<file path="src/rtl/matmul_pkg.sv">
// Shared types, default widths and the row-major address helper for matmul_engine.
package matmul_pkg;

    localparam int MM_DATA_W = 8;
    localparam int MM_ACC_W  = 32;
    localparam int MM_MAX_N  = 4;
    localparam int MM_ADDR_W = 4;

    typedef enum logic [2:0] {
        ST_IDLE,
        ST_FETCH,
        ST_DRAIN,
        ST_EMIT,
        ST_DONE
    } state_t;

    // Row-major index row*N + col; callers truncate to their address width.
    function automatic logic [7:0] mat_addr(input logic [3:0] row,
                                            input logic [3:0] col,
                                            input logic [3:0] n);
        return (8'(row) * 8'(n)) + 8'(col);
    endfunction

endpackage

</file>
<file path="src/rtl/mac_unit.sv">
// Registered multiply-accumulate; two's-complement operands when MATMUL_SIGNED_EN is defined.
module mac_unit
    import matmul_pkg::*;
#(
    parameter int DATA_W = MM_DATA_W,
    parameter int ACC_W  = MM_ACC_W
) (
    input  logic              clk,
    input  logic              i_clr,
    input  logic              i_en,
    input  logic [DATA_W-1:0] i_a,
    input  logic [DATA_W-1:0] i_b,
    output logic [ACC_W-1:0]  o_acc,
    output logic [ACC_W-1:0]  o_sum
);

    logic [ACC_W-1:0] r_acc;
    logic [ACC_W-1:0] w_prod_ext;

`ifdef MATMUL_SIGNED_EN
    logic signed [2*DATA_W-1:0] w_prod;
    assign w_prod = $signed({{DATA_W{i_a[DATA_W-1]}}, i_a})
                  * $signed({{DATA_W{i_b[DATA_W-1]}}, i_b});
    assign w_prod_ext = {{(ACC_W-2*DATA_W){w_prod[2*DATA_W-1]}}, w_prod};
`else
    logic [2*DATA_W-1:0] w_prod;
    assign w_prod = {{DATA_W{1'b0}}, i_a} * {{DATA_W{1'b0}}, i_b};
    assign w_prod_ext = {{(ACC_W-2*DATA_W){1'b0}}, w_prod};
`endif

    // Sum is exposed so the final product can land in the result register without an extra cycle.
    assign o_sum = r_acc + w_prod_ext;
    assign o_acc = r_acc;

    always_ff @(posedge clk) begin
        if (i_clr) begin
            r_acc <= '0;
        end else if (i_en) begin
            r_acc <= o_sum;
        end
    end

endmodule

</file>
<file path="src/rtl/matmul_engine.sv">
// Sequential N x N matrix multiply core streaming C in row-major order over valid/ready.
// Optional build macro: MATMUL_SIGNED_EN (two's-complement operands and results).
module matmul_engine
    import matmul_pkg::*;
#(
    parameter int DATA_W = MM_DATA_W,
    parameter int ACC_W  = MM_ACC_W,
    parameter int MAX_N  = MM_MAX_N,
    parameter int ADDR_W = MM_ADDR_W
) (
    input  logic              clk,
    input  logic              rst,
    input  logic              start,
    input  logic [3:0]        matrix_size,
    output logic [ADDR_W-1:0] a_addr,
    input  logic [31:0]       a_data,
    output logic [ADDR_W-1:0] b_addr,
    input  logic [31:0]       b_data,
    output logic [ACC_W-1:0]  c_data,
    output logic              c_valid,
    input  logic              c_ready,
    output logic              c_last,
    output logic              busy,
    output logic              done,
    output logic              err
);

    state_t r_state, w_next_state;

    logic [3:0]        r_n, r_i, r_j, r_k;
    logic [ADDR_W-1:0] r_a_addr, r_b_addr;
    logic [ACC_W-1:0]  r_c_data;
    logic              r_c_valid, r_c_last, r_busy, r_done, r_err;

    logic [3:0]       w_nm1, w_k_inc, w_i_nx, w_j_nx;
    logic             w_size_ok, w_last_elem, w_xfer;
    logic             w_mac_clr, w_mac_en;
    logic [ACC_W-1:0] w_acc, w_sum;
    logic             w_unused_hi;

    assign w_nm1       = r_n - 4'd1;
    assign w_k_inc     = r_k + 4'd1;
    assign w_size_ok   = (matrix_size != 4'd0) && (matrix_size <= 4'(MAX_N));
    assign w_last_elem = (r_i == w_nm1) && (r_j == w_nm1);
    assign w_xfer      = (r_state == ST_EMIT) && c_ready;
    assign w_i_nx      = (r_j == w_nm1) ? r_i + 4'd1 : r_i;
    assign w_j_nx      = (r_j == w_nm1) ? 4'd0 : r_j + 4'd1;
    assign w_unused_hi = ^{a_data[31:DATA_W], b_data[31:DATA_W], w_acc};

    // Read data lags its address by one cycle, so a product is ready in every
    // FETCH cycle after the first one and in DRAIN.
    assign w_mac_en  = ((r_state == ST_FETCH) && (r_k != 4'd0)) || (r_state == ST_DRAIN);
    assign w_mac_clr = (r_state == ST_IDLE) || w_xfer;

    mac_unit #(
        .DATA_W(DATA_W),
        .ACC_W (ACC_W)
    ) u_mac (
        .clk  (clk),
        .i_clr(w_mac_clr),
        .i_en (w_mac_en),
        .i_a  (a_data[DATA_W-1:0]),
        .i_b  (b_data[DATA_W-1:0]),
        .o_acc(w_acc),
        .o_sum(w_sum)
    );

    always_ff @(posedge clk or negedge rst) begin
        if (!rst) begin
            r_state <= ST_IDLE;
        end else begin
            r_state <= w_next_state;
        end
    end

    always_comb begin
        w_next_state = r_state;
        case (r_state)
            ST_IDLE:  if (start && w_size_ok) w_next_state = ST_FETCH;
            ST_FETCH: if (r_k == w_nm1) w_next_state = ST_DRAIN;
            ST_DRAIN: w_next_state = ST_EMIT;
            ST_EMIT:  if (c_ready) w_next_state = w_last_elem ? ST_DONE : ST_FETCH;
            ST_DONE:  w_next_state = ST_IDLE;
            default:  w_next_state = ST_IDLE;
        endcase
    end

    always_ff @(posedge clk or negedge rst) begin
        if (!rst) begin
            r_n       <= '0;
            r_i       <= '0;
            r_j       <= '0;
            r_k       <= '0;
            r_a_addr  <= '0;
            r_b_addr  <= '0;
            r_c_data  <= '0;
            r_c_valid <= 1'b0;
            r_c_last  <= 1'b0;
            r_busy    <= 1'b0;
            r_done    <= 1'b0;
            r_err     <= 1'b0;
        end else begin
            r_done <= 1'b0;
            r_err  <= 1'b0;
            case (r_state)
                ST_IDLE: begin
                    if (start && w_size_ok) begin
                        r_n      <= matrix_size;
                        r_i      <= '0;
                        r_j      <= '0;
                        r_k      <= '0;
                        r_a_addr <= '0;
                        r_b_addr <= '0;
                        r_busy   <= 1'b1;
                    end else if (start) begin
                        r_err <= 1'b1;
                    end
                end
                ST_FETCH: begin
                    if (r_k != w_nm1) begin
                        r_k      <= w_k_inc;
                        r_a_addr <= ADDR_W'(mat_addr(r_i, w_k_inc, r_n));
                        r_b_addr <= ADDR_W'(mat_addr(w_k_inc, r_j, r_n));
                    end
                end
                ST_DRAIN: begin
                    r_c_data  <= w_sum;
                    r_c_valid <= 1'b1;
                    r_c_last  <= w_last_elem;
                end
                ST_EMIT: begin
                    // Addresses and result stay frozen until the consumer takes the element.
                    if (c_ready) begin
                        r_c_valid <= 1'b0;
                        r_c_last  <= 1'b0;
                        if (w_last_elem) begin
                            r_done <= 1'b1;
                        end else begin
                            r_i      <= w_i_nx;
                            r_j      <= w_j_nx;
                            r_k      <= '0;
                            r_a_addr <= ADDR_W'(mat_addr(w_i_nx, 4'd0, r_n));
                            r_b_addr <= ADDR_W'(mat_addr(4'd0, w_j_nx, r_n));
                        end
                    end
                end
                ST_DONE: begin
                    r_busy <= 1'b0;
                end
                default: ;
            endcase
        end
    end

    assign a_addr  = r_a_addr;
    assign b_addr  = r_b_addr;
    assign c_data  = r_c_data;
    assign c_valid = r_c_valid;
    assign c_last  = r_c_last;
    assign busy    = r_busy;
    assign done    = r_done;
    assign err     = r_err;

endmodule

</file>
<file path="config.mk">
export PLATFORM = asap7
export DESIGN_NAME = matmul_engine
export DESIGN_NICKNAME = d
export VERILOG_FILES = /design/src/rtl/matmul_pkg.sv /design/src/rtl/mac_unit.sv /design/src/rtl/matmul_engine.sv
export SDC_FILE = /design/constraint.sdc
export NUM_CORES = 1
export LEC_CHECK = 0
export ABC_AREA = 1
export BUFFER_PORTS_ARGS = -buffer_cell BUFx2_ASAP7_75t_R
export CAP_MARGIN = 20
export CORE_ASPECT_RATIO = 1.4
export CORE_UTILIZATION = 60
export CORNER = WC
export DETAILED_ROUTE_END_ITERATION = 6
export MAX_ROUTING_LAYER = M5
export PLACE_DENSITY = 0.85
export SETUP_SLACK_MARGIN = 50.0
export SLEW_MARGIN = 20
export SYNTH_ARGS = -nofsm -noshare
export SYNTH_HDL_FRONTEND = slang
export SYNTH_SLANG_ARGS = --single-unit
</file>
<file path="constraint.sdc">
# times in ps, capacitances in fF
create_clock -name clk -period 1270 [get_ports clk]
set_input_delay 190.5 -clock clk [delete_from_list [all_inputs] [get_ports clk]]
set_output_delay 190.5 -clock clk [all_outputs]
set_load 0.5 [all_outputs]
</file>
Word-level counts from Yosys, hierarchy flattened. Cells that the tools add are included.

Add/sub/neg operators: 7. $mul: 4. $lt $le $gt $ge: 1. Eq/ne operators: 13. Muxes and demuxes: 35. Reduce and logical (&&, ||, !) cells: 20.

Operator list (number): $mux 4 (14); $pmux 4 s3 (3); $add 32x16->32 (1); $mul 8x8->16 (1); $pmux 4 s2 (2); $add 4x1->4 const B (3); $eq 4x4->1 (3); $mul 4x4->4 (3); $mux 3 (4); $pmux 3 s4 (1); $add 4x4->4 (2); $mux 1 (8); $reduce_bool 4->1 (2); $eq 3x2->1 const B (2); $ne 2x1->1 const B (3); $pmux 1 s2 (3); $reduce_and 2->1 (3); $reduce_bool 2->1 (3); $logic_and 1x1->1 (5); $reduce_and 5->1 (1); $le 4x3->1 const B (1); $ne 2x2->1 const B (2); $ne 4x4->1 (1); $reduce_and 4->1 (1); 7 further kinds (8).

Register bits: 96. Bits of input ports: 72. Word-level logic and storage cells: 94.

Depth between registers and ports, before layout. Gate-level depths: netlist (run 1).

Depth in word-level cells: 7. Depth in mapped cells: 22.

Modules after synthesis. A second synthesis (run 1) with hierarchy kept.

Cells, all modules: 1133. Area total of the unflattened synthesis: 135.142 um^2.

By module, submodules not included: mac_unit (instances 1, cells each 619, area each 68.628 um^2, seq. area each 9.331 um^2); matmul_engine (instances 1, cells each 514, area each 66.514 um^2, seq. area each 24.261 um^2).

Worst setup path after synthesis (run 1). Ideal clock, no wire load.

Path type: input-to-reg. Start: in a_data[5]. End: reg r_c_data[22], in the netlist c_data[22]. Setup time: 37.7 ps. Arrival: 1045.5 ps. Required time: 1232.3 ps. Path slack: 186.8 ps. Stages on the path: 19. Cells stage by stage: BUFx2 NAND2x1 FAx1 FAx1 INVx1 FAx1 INVx1 FAx1 OR2x2 NAND2x1 NOR2x1 NAND3x1 NOR2x1 AOI21x1 OAI21x1 AOI21x1 OA21x2 XNOR2x2 AOI21x1.

Longest elaborated chain between the ends: 2.

Ends and longest elaborated chain: start: declaration (RTL line matmul_engine.sv:16) `input logic [31:0] a_data,`; $mul 8x8->16 (RTL line mac_unit.sv:27) `assign w_prod = {{DATA_W{1'b0}}, i_a} * {{DATA_W{1'b0}}, i_b};`; $add 32x16->32 (RTL line mac_unit.sv:32) `assign o_sum = r_acc + w_prod_ext;`; end signal: assignment (RTL line matmul_engine.sv:127) `r_c_data <= w_sum;`; end: declaration (RTL line matmul_engine.sv:32) `logic [ACC_W-1:0] r_c_data;`.

No other way between the ends. A chain may end at the register's enable or synchronous reset.

Worst setup path in the final report (run 1). Ends and elaborated chain as after synthesis.

==> results of run 1 <==
[cell type report]
| cell class | instances | area (um^2) | area share |
|---|---|---|---|
| tie | 64 | 2.799 | 0.01963 |
| tap | 128 | 3.732 | 0.02617 |
| sequential | 96 | 33.59 | 0.2355 |
| multi-input combinational | 750 | 86.26 | 0.6047 |
| timing repair buffer | 76 | 5.555 | 0.03895 |
| clock buffer | 13 | 1.560 | 0.01094 |
| inverter | 194 | 8.588 | 0.06021 |
| clock inverter | 3 | 0.5540 | 0.003884 |
[cells in the mapped netlist]
cell	n
AND4x1	4
NAND2x1	99
XOR2x2	81
OA211x2	2
NOR2x2	6
AND3x4	1
OR2x2	5
DFFASRHQNx1	64
BUFx3	6
BUFx12f	3
AOI22x1	2
OAI21x1	46
TIEHIx1	1
OA21x2	19
AO21x1	85
OAI22x1	3
INVx1	191
AND3x2	1
OR3x1	9
INVx2	2
OR5x1	1
AO22x2	4
XOR2x1	1
AOI211x1	1
MAJx2	6
NOR2x1	106
XNOR2x2	21
AO22x1	1
FAx1	52
NAND3x1	11
AOI21x1	77
INVx4	1
AND2x2	63
NOR3x1	6
AND5x1	2
AND3x1	28
AO32x1	2
BUFx2	39
BUFx6f	4
NAND2x2	5
DFFHQNx1	32
[sequential cells by signal, summed over array words and instances, names as in the netlist]
signal / count
u_mac.o_acc: 32
a_addr: 4
r_k: 4
r_state: 3
c_data: 32
r_i: 4
err: 1
done: 1
c_last: 1
r_j: 4
b_addr: 4
busy: 1
r_n: 4
c_valid: 1
[power by group through the flow]
| stage | Clock (mW) | Sequential [mW] | Combinational, mW |
|---|---|---|---|
| finish | 0.0440 | 0.143 | 0.573 |
| global route | 0.0468 | 0.145 | 0.601 |
| CTS | 0.0447 | 0.143 | 0.574 |
| detailed placement | 0 | 0.145 | 0.571 |
| global placement | 0 | 0.145 | 0.564 |
| floorplan | 0 | 0.137 | 0.522 |
[worst register-to-register path, delay by kind of cell, from the launching register on]
kind                     cells  stage delay (ps)
adder cells (fa/ha/maj)      3              366
AO/OA/AOI/OAI                5              192
AND/OR/NAND/NOR              4              153
flip-flops                   1               99
buffers and inverters        2               91
XOR/XNOR                     1               59
[cell families (layout without fill, tap and decap cells)]
kind of cell | count (synthesis) | in the layout
and+or+nand+nor | 347 | 347
buffers and inverters | 246 | 286
AOI/OAI and AO/OA | 242 | 242
xor gates and xnor gates | 103 | 103
DFF | 96 | 96
adders and majority gates | 58 | 58
other | 1 | 64
[through the flow]
| stage | instance area, um^2 | power, mW |
|---|---|---|
| 2_1_floorplan | 135.9 | 0.6583 |
| 3_3_place_gp | 140.5 | 0.7089 |
| 3_5_place_dp | 140.5 | 0.7166 |
| 4_1_cts | 142.6 | 0.7611 |
| 5_1_grt | 142.6 | 0.7922 |
| 6_report | 142.6 | 0.7599 |
[layer usage]
layer  global-route usage  vias up
M1                      -     3400
M2                 0.1980     4917
M3                 0.2642      345
M4                0.01601       65
M5                0.02495        0
M6                      -        0
M7                      -        -
[cells in the final DEF, fill, tap and decap left out, types with 9 or more instances in the layout]
cell / instances
OA21x2: 19
BUFx2: 75
XNOR2x2: 21
OR3x1: 9
AO21x1: 85
INVx1: 189
NAND3x1: 11
FAx1: 52
DFFHQNx1: 32
AND2x2: 63
AOI21x1: 77
NAND2x1: 99
NOR2x1: 106
DFFASRHQNx1: 64
AND3x1: 28
BUFx4: 9
XOR2x2: 81
TIEHIx1: 64
OAI21x1: 46
[how the worst max path moves through the flow]
stage          startpoint  depth (start not counted)    endpoint  slack, ps
2_1_floorplan   a_data[5]                         19  c_data[22]        187
3_3_place_gp    a_data[5]                         19  c_data[22]        101
3_5_place_dp    a_data[5]                         19  c_data[22]         89
4_1_cts         a_data[5]                         19  c_data[22]        193
5_1_grt         a_data[5]                         19  c_data[22]        164
6_report        a_data[5]                         19  c_data[22]        193
==> summary.md, run 1 <==
| Metric | Value |
|---|---|
| Area contributors post-synth | `DFFASRHQNx1 (18%), XOR2x2 (9.8%), FAx1 (8.0%)` |
| Pre-antenna DRT Iters | `3` |
| Sequential share of power | `0.188` |
| Routed wire length | `2406 um` |
| Chip width | `about 15 um` |
| Netlist cell types | `between 40 and 50` |
| Synth warnings | `1` |
| Final core utilization | `0.6589` |
| Lkg Pwr | `roughly 1400 nW` |
| Worst slew margin | `0.3264` |
| # Post-CTS Setup Buffers | `0` |
| Vias in the first global route | `around 8800` |
| Worst vdd ir | `~2.5 mV` |
| Simple-gate share of the synthesized area | `0.2441` |
| Core area | `approximately 220 um^2` |
| Reg-to-Reg End | `c_data[22]` |
| Crit path DAT | `about 1100 ps` |
| Worst min path class | `reg2reg` |
| Xor/xnor share of the synthesized area | `0.1241` |
| Worst path slowest cell | `FAx1` |
| RR Startpoint | `u_mac.o_acc[4]` |
| CTS tree | `built` |
| Status | `finished, final reports clean` |
| Vias/cell | `6.591` |
| Internal power | `about 0.39 mW` |
| Final setup viols | `0` |
| DR WL M4 | `139 um` |
| Crit path time final | `around 1100 ps` |
| Post-synthesis sequential area ratio | `0.2522` |
| Reg2reg path depth | `15` |
| Dpl cells | `1308` |
| Post-synthesis adder-cell area fraction | `0.08560` |
| Die area | `between 200 and 300 um^2` |
| Crit path buf inv count | `3` |
| DIE HEIGHT | `roughly 20 um` |
| Top-area cell type share of the netlist area | `0.1822` |
| Max Clock Freq | `0.9289 GHz` |
| Nets | `1315` |
| Hold-fix buffers at CTS | `0` |
| P per Cell Area | `approximately 5300 nW/um^2` |
| Grt ovf | `0` |
| Slowest Stage Delay on Critical Path | `between 100 and 150 ps` |
| Fin Hold WS | `approximately 83 ps` |
| Clock power share | `0.058` |
| Compound-gate portion of the synthesized area | `0.1938` |
| Sum of negative setup slack | `0 ps` |
| Worst hold path startpoint | `a_addr[1]` |
| Final hold violations | `0` |
| Setup Skew | `9.552 ps` |
| Switching power total | `~0.37 mW` |
| IO Port Bufs | `68` |
| Critical path launch point type | `input port` |
| Crit. End Element | `register` |
| Post-detail-place hpwl | `1951 um` |
| Total GRT Usage | `0.1377` |
| DR WL M3 | `around 1500 um` |
| Cell mode on critical path | `FAx1` |
| Crit-path cells | `BUFx2 > NAND2x1 > FAx1 > FAx1 > INVx1 > FAx1 > INVx1 > FAx1 > OR2x2 > NAND2x1 > NOR2x1 > NAND3x1 > NOR2x1 > AOI21x1 > OAI21x1 > AOI21x1 > OA21x2 > XNOR2x2 > AOI21x1` |
| Largest family of logic cells by synthesized area | `simple AND/OR/NAND/NOR gates` |
| Global-route wire length before repair | `around 4000 um` |
| Total CTS buffers | `9` |
| Quantity of gates resized following cts | `0` |
| Site Rows | `64` |
| PnR worst setup slack | `193.4 ps` |
| M2 wire length | `around 730 um` |
| Unrepaired setup endpoints after global routing | `no` |
| Clock Latency Late Sink | `around 100 ps` |
| Sw Ratio | `0.4885` |
| Worst-Margin Slew | `between 200 and 250 ps` |
| Max_cap viols | `0` |
| Antenna viol nets, final | `0` |
| Final Non-Filler Cells | `around 1300` |
| Worst R2R Setup Slack | `roughly 280 ps` |
| WHS Path Cells | `1` |
| Post-route clock period utilization | `0.8477` |
| Place WS | `around 90 ps` |
| Syn_area_per_cell | `approximately 0.12 um^2` |
| Clock slew at reported path FFs | `43 ps` |
| Clock root cell | `BUFx4` |
| Logic pwr share | `0.754` |
| Mapped Cells | `around 1100` |
| Initial DRC count | `141` |
| Detailed-route via count | `around 8700` |
| Worst-path fanout max | `8` |
| Post-Syn Area | `approximately 130 um^2` |
| Crit path max-delay family | `adder cells` |
| DRC | `0` |
| Synth area leader | `DFFASRHQNx1` |
| Longest Clk Path Bufs | `2` |
| Count of pins over their slew limit | `0` |
| Fillcell total | `~1200` |
| Initial Util | `0.6152` |
| Share of cells above drive strength 1 | `0.2600` |
| Htree depth | `3` |
| Avg WL per Cell | `around 1.8 um` |
| Area Overhead vs Synth | `7.094%` |
| Hold Path End | `a_addr[1]` |
| Gpl congestion | `0.6183` |
| Crit Path Class | `in2reg` |
| Sink Count | `96` |
| DR top layer | `M5` |
| ANT cells | `0` |
| I/O pin count | `between 100 and 150` |
| Post-synthesis register bit count | `96` |
| Crit path required time | `1335 ps` |
| Largest net degree at the start of global routing | `40` |
Power figures use the tool's default switching activity.
==> run 2: changes to the inputs <==
ABC_AREA = 0   (was 1)
clock period = 1031 ps   (was 1270 ps; I/O delays follow)
==> run 2 against run 1 <==
Effect of this change: clock power rose by 9.5%; via count rose by 13%; highest routed layer unchanged; combinational power increased by 26%; critical endpoint is now c_data[23].
==> summary.md, run 2 <==
| Metric | Value |
|---|---|
| Final core utilization | `0.7024 (+0.04356)` |
| Initial DRC count | `223 (+58%)` |
| Final hold violations | `0 (unchanged)` |
| Post-Syn Area | `135.7 um^2 (+1.9%)` |
| Worst slew margin | `0.3223 (-0.004137)` |
| IO Port Bufs | `68 (unchanged)` |
| Compound-gate portion of the synthesized area | `0.1836 (-0.01017)` |
| Most frequent cells in the layout | `BUFx2 (155), INVx1 (152), AND2x2 (87), NAND2x1 (84), AO21x1 (74)` |
| Worst path slowest cell | `FAx1` |
| Synth warnings | `1 (unchanged)` |
| PnR worst setup slack | `46.01 ps (-147.4 ps)` |
| Mapped Cells | `1100 (+0.64%)` |
| Crit path DAT | `1057 ps (-84 ps)` |
| Global-route wire length before repair | `4352 um (+9.5%)` |
| Critical path launch point type | `input port` |
| Crit path required time | `1103 ps (-232 ps)` |
| Synth area leader | `DFFASRHQNx1` |
| Site Rows | `65 (+1.6%)` |
| Largest net degree at the start of global routing | `45 (+13%)` |
| Final setup viols | `0 (unchanged)` |
| Critical path depth | `18 (-1)` |
| Netlist cell types | `46 (+12%)` |
| Longest Clk Path Bufs | `2 (unchanged)` |
| Share of cells above drive strength 1 | `0.4355 (+0.1755)` |
| Post-route clock period utilization | `0.9554` |
| Worst min path class | `in2reg` |
| Post-synthesis register bit count | `96 (unchanged)` |
| Cell mode on critical path | `FAx1` |
| Detailed-route via count | `9900 (+13%)` |
| Crit-path cells | `BUFx12f > NAND2x2 > FAx1 > FAx1 > INVx1 > FAx1 > INVx1 > FAx1 > BUFx3 > OR2x2 > MAJx2 > OA21x2 > OA31x2 > OA211x2 > OA33x2 > OR4x1 > XOR2x2 > AO21x1` |
| Place WS | `-106.2 ps (-194.9 ps)` |
| DR WL M3 | `1519 um (+3.3%)` |
| Setup Skew | `8.392 ps (-1.159 ps)` |
| Area contributors post-synth | `DFFASRHQNx1 (18%), FAx1 (7.8%), XNOR2x2 (7.7%)` |
| CTS tree | `built` |
| Worst vdd ir | `3.146 mV (+27%)` |
| Area Overhead vs Synth | `14.77%` |
| Routed wire length | `2621 um (+8.9%)` |
| Status | `finished, final reports clean` |
| Syn_area_per_cell | `0.1234 um^2 (+1.3%)` |
| DRC | `0 (unchanged)` |
| Top-area cell type share of the netlist area | `0.1788 (-0.003405)` |
| Chip width | `14.71 um (+0.82%)` |
| Count of pins over their slew limit | `0 (unchanged)` |
| Dpl cells | `1392 (+6.4%)` |
| Reg2reg path depth | `16 (+1)` |
| Clock root cell | `BUFx4` |
| Asr flop ratio synth | `0.6667 (unchanged)` |
| Largest family of logic cells by synthesized area | `simple AND/OR/NAND/NOR gates` |
| Pre-antenna DRT Iters | `4 (+1)` |
| Worst R2R Setup Slack | `47 ps (-231 ps)` |
| Max Clock Freq | `around 1.0 GHz` |
| Total CTS buffers | `9 (unchanged)` |
| WHS Path Cells | `2 (+1)` |
| Nets | `1414 (+7.5%)` |
| P per Cell Area | `5960 nW/um^2 (+12%)` |
| Max_cap viols | `0 (unchanged)` |
| Worst-path fanout max | `8 (unchanged)` |
| Core area | `221.8 um^2 (+2.4%)` |
| Worst Setup EP | `c_data[23]` |
| ANT cells | `0 (unchanged)` |
| Vias in the first global route | `9478 (+7.9%)` |
| I/O pin count | `117 (unchanged)` |
| Grt ovf | `0 (unchanged)` |
| DIE HEIGHT | `19.80 um (+0.86%)` |
| Dominant synthesized flop cell | `DFFASRHQNx1` |
| CP Launch Point | `a_data[3]` |
| Fin Hold WS | `69.86 ps (-12.96 ps)` |
| Die area | `291.2 um^2 (+1.7%)` |
| Crit Path Class | `in2reg` |
| Sum of negative setup slack | `0 ps (unchanged)` |
| Sink Count | `96 (unchanged)` |
| Clock Latency Late Sink | `100 ps (about the same)` |
| Top cells by count, synth | `INVx1 (153), AND2x2 (94), NAND2x1 (91)` |
| Post-synthesis sequential area ratio | `0.2475 (-0.004714)` |
| Commonest non-fill, non-tap cell in the layout | `BUFx2` |
| Post-synthesis adder-cell area fraction | `0.09174 (+0.006134)` |
| Crit path time final | `985.0 ps` |
| Crit. End Element | `register` |
| Worst-Margin Slew | `216.9 ps (+1.324 ps)` |
| Gpl congestion | `0.6239 (+0.91%)` |
| Simple-gate share of the synthesized area | `0.2500 (+0.005857)` |
| Htree depth | `3 (unchanged)` |
| Post-detail-place hpwl | `2061 um (+5.6%)` |
| Antenna viol nets, final | `0 (unchanged)` |
| Reg-to-Reg End | `u_mac.o_acc[28]` |
| Vias/cell | `6.947 (+5.4%)` |
| Unrepaired setup endpoints after global routing | `yes` |
| Final Non-Filler Cells | `1425 (+7.6%)` |
| DR WL M4 | `206 um (+48%)` |
| Lkg Pwr | `1728 nW (+23%)` |
| Initial Util | `0.6120 (-0.003203)` |
| Crit path max-delay family | `adder cells` |
| Clock slew at reported path FFs | `47 ps (+3 ps)` |
| Total GRT Usage | `0.1481 (+0.01046)` |
| Slowest Stage Delay on Critical Path | `100 ps (-4 ps)` |
| Count leader, synth | `INVx1` |
| Xor/xnor share of the synthesized area | `0.1314 (+0.007240)` |
| M2 wire length | `836 um (+14%)` |
| RR Startpoint | `u_mac.o_acc[6]` |
| Avg WL per Cell | `1.839 um (+1.2%)` |
| Crit path buf inv count | `4 (+1)` |
==> run 2: cell count changes after synthesis, moves of 27 or more <==
cell and change:
OR3x1 +41, OA21x2 +37, NOR2x1 -69, AOI21x1 -69, INVx1 -38, XOR2x2 -37
XNOR2x2 +44, BUFx2 +31, OAI21x1 -27, AND2x2 +31
==> run 2: how the worst min path moves through the flow <==
stage                    from         to
finish                  start        err
global placement    a_addr[0]  a_addr[0]
detailed placement  a_addr[0]  a_addr[0]
floorplan           a_addr[0]  a_addr[0]
global route            start        err
CTS                     start        err
==> run 2: through the flow <==
step                total power [mW]  area, um^2
finish                        0.9284       155.8
global route                  0.9670       155.8
CTS                           0.9224       154.5
detailed placement            0.8627       149.4
global placement              0.8521       149.4
floorplan                     0.7526       139.4
==> run 2: report_power, final <==
part	internal, mW	switching (mW)
clock network	0.0163	0.0318
registers	0.127	0.0296
logic	0.381	0.341
==> run 2: repair_timing <==
item	CTS	global route
setup buffers	10	4
setup endpoints to repair	23	24
hold buffers	0	0
resized for setup	60	15
pin swaps	42	30
gates cloned	1	0
==> run 2: worst register-to-register path, stage by stage (launching register included) <==
cell and delay [ps]:
DFFHQNx1 105, FAx1 99, FAx1 75, INVx1 30
FAx1 58, INVx1 27, FAx1 93, BUFx2 46
XOR2x2 53, NAND2x1 17, OA211x2 49, OA31x2 47
OA31x2 46, OA22x2 58, OR5x1 81, XOR2x2 52
AND2x2 28
==> run 2: layout make-up <==
| class | instances | area, um^2 |
|---|---|---|
| Tie cell | 64 | 2.799 |
| Inverter | 154 | 6.765 |
| Tap cell | 130 | 3.791 |
| Timing Repair Buffer | 194 | 16.90 |
| Sequential cell | 96 | 33.59 |
| Multi-Input combinational cell | 771 | 90.15 |
| Clock inverter | 5 | 0.7144 |
| Clock buffer | 11 | 1.064 |
| Fill cell | 1129 | 65.99 |
==> run 2: logic make-up (layout without fill, tap and decap cells) <==
logic type,count (synthesis),after routing
flops,96,96
simple gates,373,373
compound gates,220,221
xor+xnor,111,111
other cells,1,64
buf+inv,233,364
fa+ha+maj,66,66
==> run 2: per-layer routing <==
metal | track usage | up-vias | share of wire
M4 | 0.01186 | 56 | 0.079
M2 | 0.2340 | 5516 | 0.32
M5 | 0.02528 | 0 | 0.022
M3 | 0.2720 | 557 | 0.58
M7 | - | - | 0
M6 | - | 0 | 0
M1 | - | 3771 | -
==> run 3: changes to the inputs <==
CORE_MARGIN = 1.5   (was default)
==> run 3 against run 2 <==
Effect of this change: global-route usage down 1.2 points; final area about the same; count of clock-buffer cells in the layout unchanged; combinational power up 2%; clock skew about the same; largest power group unchanged.
==> summary.md, run 3 (synthesized netlist as in run 2, its figures left out) <==
| Metric | Value |
|---|---|
| Status | `finished, final reports clean` |
| Final core utilization | `0.6998 (-0.002662)` |
| Setup Skew | `8.400 ps (+0.007770 ps)` |
| CTS tree | `built` |
| Lkg Pwr | `1728 nW (about the same)` |
| Max Clock Freq | `1.004 GHz (-1.1%)` |
| Fin Hold WS | `69.91 ps (+0.05940 ps)` |
| IO Port Bufs | `68 (unchanged)` |
| Hold-fix buffers at CTS | `0 (unchanged)` |
| Avg WL per Cell | `1.970 um (+7.1%)` |
| Sink Count | `96 (unchanged)` |
| Worst-Margin Slew | `217.7 ps (+0.7991 ps)` |
| Core area | `222.7 um^2 (+0.43%)` |
| Crit path required time | `1108 ps (+5 ps)` |
| Grt ovf | `0 (unchanged)` |
| Nets | `1415 (+0.071%)` |
| DIE HEIGHT | `20.80 um (+5.1%)` |
| Crit path DAT | `1073 ps (+16 ps)` |
| Antenna viol nets, final | `0 (unchanged)` |
| Longest Clk Path Bufs | `2 (unchanged)` |
| Crit Path Class | `in2reg` |
| Worst slew margin | `0.3198 (-0.002497)` |
| Final hold violations | `0 (unchanged)` |
| Clock Latency Late Sink | `100 ps (about the same)` |
| Count of pins over their slew limit | `0 (unchanged)` |
| Crit path buf inv count | `4 (unchanged)` |
| Pwr Total | `0.9417 mW (+1.4%)` |
| Detailed-route via count | `10040 (+1.4%)` |
| Total CTS buffers | `9 (unchanged)` |
| Slowest Stage Delay on Critical Path | `97 ps (-2 ps)` |
| Critical path launch point type | `input port` |
| CP Launch Point | `a_data[4]` |
| Area Overhead vs Synth | `14.82% (about the same)` |
| Most frequent cells in the layout | `INVx1 (153), BUFx2 (147), AND2x2 (86), NAND2x1 (84), AO21x1 (74)` |
| I/O pin count | `117 (unchanged)` |
| Gpl congestion | `0.6698 (+7.4%)` |
| Commonest non-fill, non-tap cell in the layout | `INVx1` |
| Site Rows | `65 (unchanged)` |
| Max_cap viols | `0 (unchanged)` |
| Worst path slowest cell | `FAx1` |
| Crit-path cells | `BUFx4f > NAND2x2 > FAx1 > FAx1 > INVx1 > FAx1 > INVx1 > FAx1 > BUFx3 > XOR2x2 > NAND2x1 > OA211x2 > OA31x2 > OA31x2 > OA22x2 > OR5x1 > XOR2x2 > AND2x2` |
| Worst vdd ir | `2.874 mV (-8.7%)` |
| Dpl cells | `1399 (+0.50%)` |
| Clock slew at reported path FFs | `47 ps (about the same)` |
| M2 wire length | `849 um (+1.6%)` |
| Total GRT Usage | `0.1363 (-0.01187)` |
| Post-route clock period utilization | `0.9661 (+0.01070)` |
| Initial Util | `0.6094 (-0.002602)` |
| Final Non-Filler Cells | `1426 (+0.070%)` |
| Crit. End Element | `register` |
| DR WL M4 | `219 um (+6.3%)` |
| ANT cells | `0 (unchanged)` |
| DR WL M3 | `1643 um (+8.2%)` |
| Worst hold path startpoint | `start` |
| RR Startpoint | `u_mac.o_acc[6]` |
| Die area | `326.7 um^2 (+12%)` |
| Pre-antenna DRT Iters | `4 (unchanged)` |
| Share of cells above drive strength 1 | `0.4352 (about the same)` |
| Unrepaired setup endpoints after global routing | `yes` |
| Initial DRC count | `242 (+8.5%)` |
| Place WS | `-115.7 ps (-9.458 ps)` |
| Worst min path class | `in2reg` |
| Global-route wire length before repair | `4500 um (+3.4%)` |
| P per Cell Area | `6043 nW/um^2 (+1.4%)` |
| DRC | `0 (unchanged)` |
| Vias/cell | `7.040 (+1.3%)` |
| Post-detail-place hpwl | `2223 um (+7.9%)` |
| Chip width | `15.71 um (+6.8%)` |
| Largest net degree at the start of global routing | `38 (-16%)` |
| Vias in the first global route | `9573 (+1.0%)` |
| Fillcell total | `1079 (-4.4%)` |
| Crit path time final | `996.0 ps (+11.03 ps)` |
| Routed wire length | `2809 um (+7.2%)` |
| PnR worst setup slack | `34.97 ps (-11.03 ps)` |
| Cell mode on critical path | `FAx1` |
| Clock root cell | `BUFx4` |
| Final setup viols | `0 (unchanged)` |
| Htree depth | `3 (unchanged)` |
| Crit path max-delay family | `adder cells` |
| Worst-path fanout max | `7 (-1)` |
==> run 3: cell types whose count changed in the layout (fill, tap and decap cells not counted), moves of 2 or more <==
| cell | before | now |
|---|---|---|
| BUFx4f | 2 | 4 |
| INVx4 | 2 | 0 |
| BUFx6f | 12 | 8 |
| BUFx2 | 155 | 147 |
| BUFx3 | 19 | 29 |
| INVx5 | 0 | 2 |
==> run 3: cell type report <==
class	instances	area, um^2	share of cell area
tie cells	64	2.799	0.01796
multi-input cells	771	90.21	0.5788
clock inverters	5	0.6998	0.004491
repair buffers	195	16.87	0.1082
inverters	154	6.751	0.04332
flip-flops and latches	96	33.59	0.2155
clock buffers	11	1.137	0.007297
well taps	130	3.791	0.02432
==> run 3: through the flow <==
step           area, um^2  setup TNS, ps
2_1_floorplan       139.4          -2397
4_1_cts             155.2              0
3_3_place_gp        149.9          -2254
5_1_grt             155.8              0
3_5_place_dp        150.2          -2787
6_report            155.8              0
==> run 3: final timing paths <==
| check | slack, ps | cells after the start | end |
|---|---|---|---|
| min in group asynchronous | 74 | 1 | c_data[30] |
| max in group asynchronous | 762 | 2 | done |
| setup / recovery | 35 | 18 | u_mac.o_acc[28] |
| hold / removal | 70 | 2 | err |
| hold reg to reg | 85 | 1 | a_addr[0] |
| setup reg to reg | 41 | 16 | u_mac.o_acc[28] |
==> run 3: per-layer routing <==
| layer | vias to the layer above | global-route usage | part of all wire |
|---|---|---|---|
| M7 | - | - | 0 |
| M4 | 94 | 0.01618 | 0.078 |
| M1 | 3775 | - | - |
| M5 | 0 | 0.02756 | 0.034 |
| M2 | 5573 | 0.1991 | 0.30 |
| M3 | 597 | 0.2556 | 0.58 |
| M6 | 0 | - | 0 |
==> run 3: where the power goes <==
part / internal (mW) / switching [mW] / leakage, nW
logic: 0.388 / 0.347 / 1470
registers: 0.127 / 0.0282 / 229
clock network: 0.0176 / 0.0322 / 26.4
total: 0.533 / 0.407 / 1730
==> run 3: timing repair <==
item,4_1_cts,5_1_grt
setup buffers,8,2
pin swaps,45,37
cloned,1,0
resized for setup,58,13
setup endpoints to repair,25,25
